## config.mk

```make
export PLATFORM = ihp-sg13g2
export DESIGN_NAME = peek_fifo
export DESIGN_NICKNAME = d
export VERILOG_FILES = /design/src/rtl/peek_fifo_pkg.sv /design/src/rtl/peek_fifo.sv
export SDC_FILE = /design/constraint.sdc
export NUM_CORES = 1
export LEC_CHECK = 0
export BUFFER_PORTS_ARGS = -buffer_cell sg13g2_buf_2
export CAP_MARGIN = 15
export CORE_ASPECT_RATIO = 2
export CORE_MARGIN = 20
export CORE_UTILIZATION = 60
export CTS_CLUSTER_SIZE = 6
export DETAILED_ROUTE_END_ITERATION = 10
export PLACE_DENSITY_LB_ADDON = 0.08
export SETUP_SLACK_MARGIN = 0.02
export SKIP_LAST_GASP = 1
export SYNTH_ARGS = -nofsm -noshare
export SYNTH_HDL_FRONTEND = slang
export SYNTH_SLANG_ARGS = --single-unit
```

## constraint.sdc

```tcl
create_clock -name clk -period 2.25 [get_ports clk]
set_input_delay 0.1125 -clock clk [delete_from_list [all_inputs] [get_ports clk]]
set_output_delay 0.1125 -clock clk [all_outputs]
set_load 0.1 [all_outputs]
```

## src/rtl/peek_fifo_pkg.sv

```systemverilog
// Default sizing for the per-VC peek FIFO; a router-wide flit width can be sourced here.
package peek_fifo_pkg;
  localparam int unsigned PF_DATA_WIDTH   = 32;
  localparam int unsigned PF_DEPTH_BITS   = 3;
  localparam int unsigned PF_IN_BUFFERS   = 2;
endpackage

```

## src/rtl/peek_fifo.sv

```systemverilog
// Single-clock FIFO with combinational head peek/pop and early-full credit margin.
// Instantiated positionally per VC, so the port order below must not change.
module peek_fifo
  import peek_fifo_pkg::*;
#(
  parameter int unsigned DATA_WIDTH   = PF_DATA_WIDTH,
  parameter int unsigned Q_DEPTH_BITS = PF_DEPTH_BITS,
  parameter int unsigned Q_IN_BUFFERS = PF_IN_BUFFERS
) (
  input  logic                  clk,
  input  logic                  reset,
  input  logic [DATA_WIDTH-1:0] write_data,
  input  logic                  wrtEn,
  input  logic                  rdEn,
  input  logic                  peek,
  output logic [DATA_WIDTH-1:0] read_data,
  output logic                  valid,
  output logic                  full,
  output logic                  empty
);

  localparam int unsigned DEPTH       = 1 << Q_DEPTH_BITS;
  localparam int unsigned FULL_THRESH = DEPTH - Q_IN_BUFFERS;
  localparam logic [Q_DEPTH_BITS:0] LP_DEPTH  = (Q_DEPTH_BITS+1)'(DEPTH);
  localparam logic [Q_DEPTH_BITS:0] LP_THRESH = (Q_DEPTH_BITS+1)'(FULL_THRESH);

  logic [DATA_WIDTH-1:0]   r_mem [DEPTH];
  logic [Q_DEPTH_BITS-1:0] r_head;
  logic [Q_DEPTH_BITS-1:0] r_tail;
  logic [Q_DEPTH_BITS:0]   r_count;

  logic w_empty;
  logic w_wr;
  logic w_pop;

  assign w_empty = (r_count == '0);
  // Writes are refused only at physical capacity, even if a pop lands in the same cycle.
  assign w_wr    = wrtEn && (r_count < LP_DEPTH);
  assign w_pop   = rdEn && !w_empty;

  assign empty     = w_empty;
  assign full      = (r_count >= LP_THRESH);
  assign valid     = (rdEn | peek) & ~w_empty;
  assign read_data = valid ? r_mem[r_head] : '0;

  // Storage has no reset; stale words are unreachable once the pointers clear.
  always_ff @(posedge clk) begin
    if (w_wr && !reset) begin
      r_mem[r_tail] <= write_data;
    end
  end

  always_ff @(posedge clk) begin
    if (reset) begin
      r_head  <= '0;
      r_tail  <= '0;
      r_count <= '0;
    end else begin
      if (w_wr) begin
        r_tail <= r_tail + 1'b1;
      end
      if (w_pop) begin
        r_head <= r_head + 1'b1;
      end
      case ({w_wr, w_pop})
        2'b10:   r_count <= r_count + 1'b1;
        2'b01:   r_count <= r_count - 1'b1;
        default: r_count <= r_count;
      endcase
    end
  end

endmodule

```

**Word-level counts from Yosys, hierarchy flattened**

Memory sizes are Yosys's and may differ from the RTL's. A register that Yosys moved wholly into a read port is not among the register bits.
Index checks and enable logic that the tools add are counted.

- Mux-type cells: 6
- Equality and inequality tests: 2
- Add/subtract/negate cells: 4
- $lt $le $gt $ge: 2
- Reductions and logical operators: 7
- Bitwise operators: 3

Operator list:

| operator | count |
|---|---|
| 2-to-1 mux 32 bit | 1 |
| case mux 4 bit (2 select lines) | 1 |
| adder 3 x 1 -> 3 bit, second input constant | 2 |
| 2-to-1 mux 3 bit | 2 |
| adder 4 x 1 -> 4 bit, second input constant | 1 |
| >= comparator 4 x 3 -> 1 bit, second input constant | 1 |
| logical NOT 4 bit | 1 |
| less-than comparator 4 bit, second input constant | 1 |
| subtractor 4 x 1 -> 4 bit, second input constant | 1 |
| logical AND 1 bit | 3 |
| == test 2 x 1 -> 1 bit, second input constant | 1 |
| == test 2 bit, second input constant | 1 |
| logical NOT 1 bit | 2 |
| 2-to-1 mux 1 bit | 2 |
| nonzero test 2 bit | 1 |
| bitwise AND 1 bit | 1 |
| inverter 1 bit | 1 |
| bitwise OR 1 bit | 1 |

- Input bits: 37
- Register bits after elaboration: 10
- RAM bits: 256
- Word-level logic and storage cells: 28
- Memories kept: 1
- Output and inout port bits: 35

Memories:

| memory | words | bits a word | rd ports | clocked after memory_dff | wr ports | RTL line | RTL |
|---|---|---|---|---|---|---|---|
| r_mem | 8 | 32 | 1 | 1 | 1 | peek_fifo.sv:27 | `logic [DATA_WIDTH-1:0] r_mem [DEPTH];` |

**Logic depth before layout (Yosys ltp)**

Gate-level depths: netlist of run 1.

- Depth after elaboration: 5
- Gate-level depth with buffers: 7
- Depth with buffers taken out: 5

**Least setup slack after synthesis of run 1**

No wires, ideal clock.

- Kind: reg2out
- Start: reg with a tool-made name
- End: out read_data[23]
- Setup slack: 0.705 ns
- Buffers on the path: 2
- Required time: 2.138 ns
- Arrival: 1.432 ns
- Cell stages (with the launch flop): 6
- Path through: dfrbpq_1 > buf_2 > buf_2 > mux4_1 > nand2b_1 > a21oi_1

RTL lines:

| element | RTL line | RTL |
|---|---|---|
| end: declaration | peek_fifo.sv:16 | `output logic [DATA_WIDTH-1:0] read_data,` |

==> results of run 1 <==
## what timing repair did
item                                    CTS  global route
endpoints found under the setup margin    0             8
hold buffers                              1             0
setup buffers                             0             5
hold endpoints to repair                  4             0
## state kept, by name, summed over array words and instances (netlist names), named ones only
register	flops
r_tail	3
r_count	4
r_mem	256
r_head	3
## worst min-delay path by stage
stage / end / slack (ps) / from
after floorplan: r_mem[3][10] / 300 / r_mem[3][10]
after global placement: r_head[0] / 290 / reset
after detailed placement: r_head[0] / 300 / reset
after CTS: r_mem[4][6] / 20 / write_data[6]
after global routing: r_mem[6][12] / 20 / write_data[12]
final: r_mem[3][26] / 50 / write_data[26]
## Yosys cell counts (6+ instances only)
master    count  area, µm²
inv_1         7       38.1
buf_8        17        401
buf_2        20        181
mux2_1      257       4660
nand3_1       6       54.4
nor2_1       13       94.3
mux4_1       64       2440
dfrbpq_1    269      13200
nand2b_1     34        308
a21oi_1      39        354
buf_1        53        385
nand2_1      33        240
## worst max-delay path, stage by stage, from the launching register on
cell and delay (ps):
dfrbpq_1 290, buf_2 260, buf_1 280, mux4_1 230, nand2b_1 80, a21oi_1 90, buf_2 230
## area by class of cell
cell class                 count  area share (%)
tie                          269            7.07
clock inverter                 1          0.0197
timing repair buffer         163            5.15
clock buffer                  57            8.65
inverter                       7           0.138
multi-input combinational    486            31.3
sequential                   269            47.7
## power groups by stage
stage               clock network [mW]  registers (mW)  logic [mW]
finish                            4.88            7.73        2.03
global route                      5.09            7.79        2.17
floorplan                            0            7.66        1.70
CTS                               4.91            7.74        2.03
global placement                     0            7.76        1.98
detailed placement                   0            7.78        2.00
## per-layer routing
metal	part of all wire, %	routed length (µm)
Metal5	0.016	6
Metal4	1.8	670
Metal3	40	15300
Metal2	58	21800
## layout by cell type, fill, tap and decap left out
cell and instances:
a21o_1 4, a21oi_1 39, and2_1 1, and3_1 2
buf_1 65, buf_16 48, buf_2 87, buf_4 10
buf_8 9, dfrbpq_1 269, dlygate4sd3_1 1, inv_1 8
mux2_1 257, mux4_1 64, nand2_1 33, nand2b_1 34
nand2b_2 2, nand3_1 6, nand3b_1 1, nand4_1 3
nor2_1 13, nor2_2 1, nor2b_1 5, nor2b_2 1
nor3_1 3, nor3_2 1, nor4_1 1, nor4_2 3
o21ai_1 5, or3_1 1, or4_1 1, tiehi 269
xnor2_1 2, xor2_1 3
## cells by family after synthesis
family / Yosys count / share of synthesized area, %
compound gates: 48 / 1.96
xor+xnor: 5 / 0.317
buf+inv: 102 / 4.70
flops: 269 / 57.5
mux: 321 / 31.0
other cells: 1 / 0.0317
simple gates: 112 / 4.46
==> metrics, run 1 <==
status finished clean; PortBufs approximately 70; LEAKAGE 823 nW; Slew HR between 70% and 80%; Sink Count between 200 and 300; H-tree lvl count 3; Tcrit/Tclk final roughly 83%; fin nets 1287; reg2reg end r_mem[5][24]; Int Pwr between 10 and 15 mW; CP max FO 8; Post-Syn Area around 0.023 mm²; vias after detailed routing 7349; Ant. Diodes 0; critical setup path kind flop to output port; RSZ-0062 raised after global routing false; synth warn 1; FMAX 532 MHz; root buffer cell buf_8; Clock power frac 33.4%; DR iter-0 viols approximately 330; Gate power share 13.8%; slew at the pin closest to its max-slew limit 701 ps; CORE AREA 0.0375 mm²; Ports 72; crit path time final 1880 ps; register area share after synthesis 57.5%; Primary FF master, synth dfrbpq_1; CP Capture Type output port; first drt pass iteration count 4; Area after DPL 0.0252 mm²; P_sw 2.87 mW; TritonCTS clock tree built; Die ar. approximately 0.056 mm²; WL final about 38000 µm; Num CTS Buffers 54; synthesized flop and latch total 269; WHS Path Cells 2; Final WS setup around 370 ps; maximum clock skew at final layout 8.90 ps; Multi-input gate area roughly 0.0086 mm²; Max rail drop VDD 8640 µV; max-fanout violation count 0; Non-Filler Instances 1252; Place WS roughly 470 ps; first-pass GRT wire length 58100 µm; FP Rows 72; DR DRC count 0; Req. time, crit path 2140 ps; post-DR wirelength/cell slightly above 30 µm; Final Max Slew Viols 0; setup TNS 0 ps; count of different cell masters after synthesis 32; Worst Hold Class primary input to flop; antenna-violating nets left 0; Metal4 usage 0%; MaxCap Viol Count 0; drt via density 5.87; Crit path arrival time 1770 ps; grt total ovfl 0; Setup crit end read_data[5]; Area Growth Syn to Fin 20.6%; Final Hold Fails 0; Chip Height roughly 320 µm; Synth Area per Inst 26.7 µm²; final setup vio count 0; Worst R2R Start r_tail[0]; Cells after DPL 1188; post-cts sizing count 0; n_taps 0; R2R cell count 4; GP Congestion 0.493; fillers 1497; fraction of layout cells with a size suffix above 1 12.9%; antenna violations before repair 0; Clock Path Buffers 3; initial core utilization 61.1%; Cells after Synth roughly 860; Pwr Density 530 mW/mm²; Overall Global Routing Usage 9.13%; die width 178 µm; clock-pin slew on the worst setup and hold paths around 20 ps; busiest metal layer after global routing Metal2; Finished Cell Area 0.0276 mm²; Tot Pwr around 15 mW; largest net degree at the start of global routing 9; HPWL Detailed between 20000 and 30000 µm; routing usage on Metal2 24.6%; Metal3 Use GR roughly an eighth; Util after Layout 73.7%; Register Area approximately 0.013 mm²; Flop pwr share 52.8%; worst hold slack 50.5 ps; vias in the first global route 8123; reg2reg setup slack around 600 ps; Worst setup SP type flop; switch share 19.6%; Worst-Skew Late Latency 320 ps
Note: power is estimated with default switching activity, not from simulation.
==> run 2: changes to the inputs <==
Settings changed: CORE_UTILIZATION 60 to 54.
Clock period 2.25 ns to 1.56 ns, I/O delays scaled along.
==> metrics, run 2 (same netlist as run 1, synthesis figures left out) <==
status finished clean; reg2reg setup slack 130 ps (-470 ps); final setup vio count 0 (unchanged); MaxCap Viol Count 0 (unchanged); HPWL Detailed 28300 µm (+3.5%); maximum clock skew at final layout 3.47 ps (-5.43 ps); TritonCTS clock tree built; antenna violations before repair 0 (unchanged); Chip Height 331 µm (+4.7%); RSZ-0062 raised after global routing true; Slew HR 87.5% (+15 points); Pwr Density 766 mW/mm² (+45%); uppermost routed layer Metal4; Ports 72 (unchanged); initial core utilization 54.8% (-6.3 points); Ant. Diodes 0 (unchanged); reg2reg end r_count[1]; Worst Path Buf+Inv 3 (unchanged); drt via density 5.79 (-1.4%); critical setup path kind flop to output port; Crit path largest cell delay 270 ps (-20 ps); crit path time final 1460 ps; Overall Global Routing Usage 8.51% (-0.61 points); Place WS 174 ps (-292 ps); CP max FO 6 (-2); Routed Metal4 length 367 µm (-45%); Die ar. 0.0615 mm² (+9.1%); Final Max Slew Viols 0 (unchanged); Worst Hold Class primary input to flop; Worst-Skew Late Latency 260 ps (-60 ps); die width 186 µm (+4.2%); DR iter-0 viols 242 (-26%); Worst setup SP type flop; worst hold slack 62.8 ps (+12.3 ps); fillers 1723 (+15%); Req. time, crit path 1480 ps (-660 ps); CP Capture Type output port; critical path, cell by cell or4_1 -> o21ai_1 -> buf_2 -> buf_2 -> a21oi_1 -> buf_16; CP top delay family buffers and inverters; FMAX 686 MHz; WHS Path Cells 2 (unchanged); Metal3 wire len 15700 µm (+2.8%); R2R cell count 12 (+8); Min-Delay Endpoint r_mem[4][25]; H-tree lvl count 3 (unchanged); first-pass GRT wire length 59600 µm (+2.4%); first drt pass iteration count 4 (unchanged); Crit path arrival time 1380 ps (-390 ps); clock-pin slew on the worst setup and hold paths 20 ps (about the same); fin nets 1308 (+1.6%); root buffer cell buf_16; Clock Path Buffers 3 (unchanged); Tcrit/Tclk final 93.4%; Final WS setup 103 ps (-270 ps); Final Hold Fails 0 (unchanged); Worst R2R Start r_count[2]; Cells after DPL 1205 (+1.4%); antenna-violating nets left 0 (unchanged); Critical-path top delay cell or4_1; DRT Metal2 WL 22800 µm (+4.6%); fraction of layout cells with a size suffix above 1 16.3% (+3.3 points); LEAKAGE 1040 nW (+26%); Sink Count 269 (unchanged); most frequent cells in the layout 269 x dfrbpq_1, 269 x tiehi, 257 x mux2_1; post-DR wirelength/cell 30.6 µm (+1.3%); vias after detailed routing 7365 (+0.22%); grt total ovfl 0 (unchanged); GP Congestion 0.490 (-0.53%); Num CTS Buffers 54 (unchanged); DR DRC count 0 (unchanged); max-fanout violation count 0 (unchanged); Largest regs r_mem: 256 flops, r_count: 4 flops; vias in the first global route 8058 (-0.80%); Top reg by flops r_mem; Most Frequent Cell on Critical Path buf_2; Non-Filler Instances 1273 (+1.7%); slew at the pin closest to its max-slew limit 313 ps (-388 ps); Area Growth Syn to Fin 27.8%; Max rail drop VDD 9230 µV (+6.9%); PortBufs 71 (unchanged); largest net degree at the start of global routing 9 (unchanged); n_taps 0 (unchanged); CORE AREA 0.0418 mm² (+11%); FP Rows 76 (+5.6%); Hold Path Origin write_data[25]; WL final 38900 µm (+3.0%); max reg flops 256 (unchanged)
[run 2: cell count changes in the layout (fill, tap and decap cells not counted), sizes merged]
cell and delta:
buf +21
[run 2: worst max path at each step]
stage	start	to	depth (start not counted)
2_1_floorplan	flop	read_data[23]	5
3_3_place_gp	r_count[3]	read_data[16]	6
3_5_place_dp	reset	r_mem[1][17]	7
4_1_cts	r_count[2]	read_data[9]	6
5_1_grt	r_count[2]	read_data[5]	6
6_report	r_count[2]	read_data[9]	6
[run 2: layout make-up]
cell class,instances,area [µm²],area share [%]
Multi-Input combinational cell,486,8770,30.0
Sequential cell,269,13200,45.0
Clock inverter,1,5.44,0.0186
Inverter,7,38.1,0.130
Tie cell,269,1950,6.67
Clock buffer,57,2590,8.83
Timing Repair Buffer,184,2740,9.37
[run 2: per-stage QoR]
step | total power, mW | instance area, µm² | util [%] | TNS (ps)
global placement | 14.7 | 26400 | 63.1 | 0
global route | 23.1 | 29300 | 70.1 | -45.6
finish | 22.4 | 29300 | 70.1 | 0
floorplan | 13.5 | 24900 | - | 0
detailed placement | 14.8 | 26400 | 63.1 | 0
CTS | 22.4 | 29000 | 69.5 | 0
[run 2: timing repair]
action / 4_1_cts / 5_1_grt
hold buffers: 1 / 0
pin swaps: 1 / 0
endpoints found under the setup margin: 29 / 42
setup buffers: 1 / 8
cloned: 0 / 0
endpoints found under the hold margin: 4 / 0
gates resized for setup: 16 / 34
[run 2: layer usage]
metal / vias up / GRT usage [%]
Metal3: 64 / 12.3
Metal4: 0 / 0
Metal5: - / 0
Metal2: 3352 / 22.7
Metal1: 3949 / -
[run 2: report_power, final]
group	switching, mW	internal (mW)
clock network	2.26	5.30
registers	0.373	10.8
logic	1.75	1.97
total	4.38	18.0
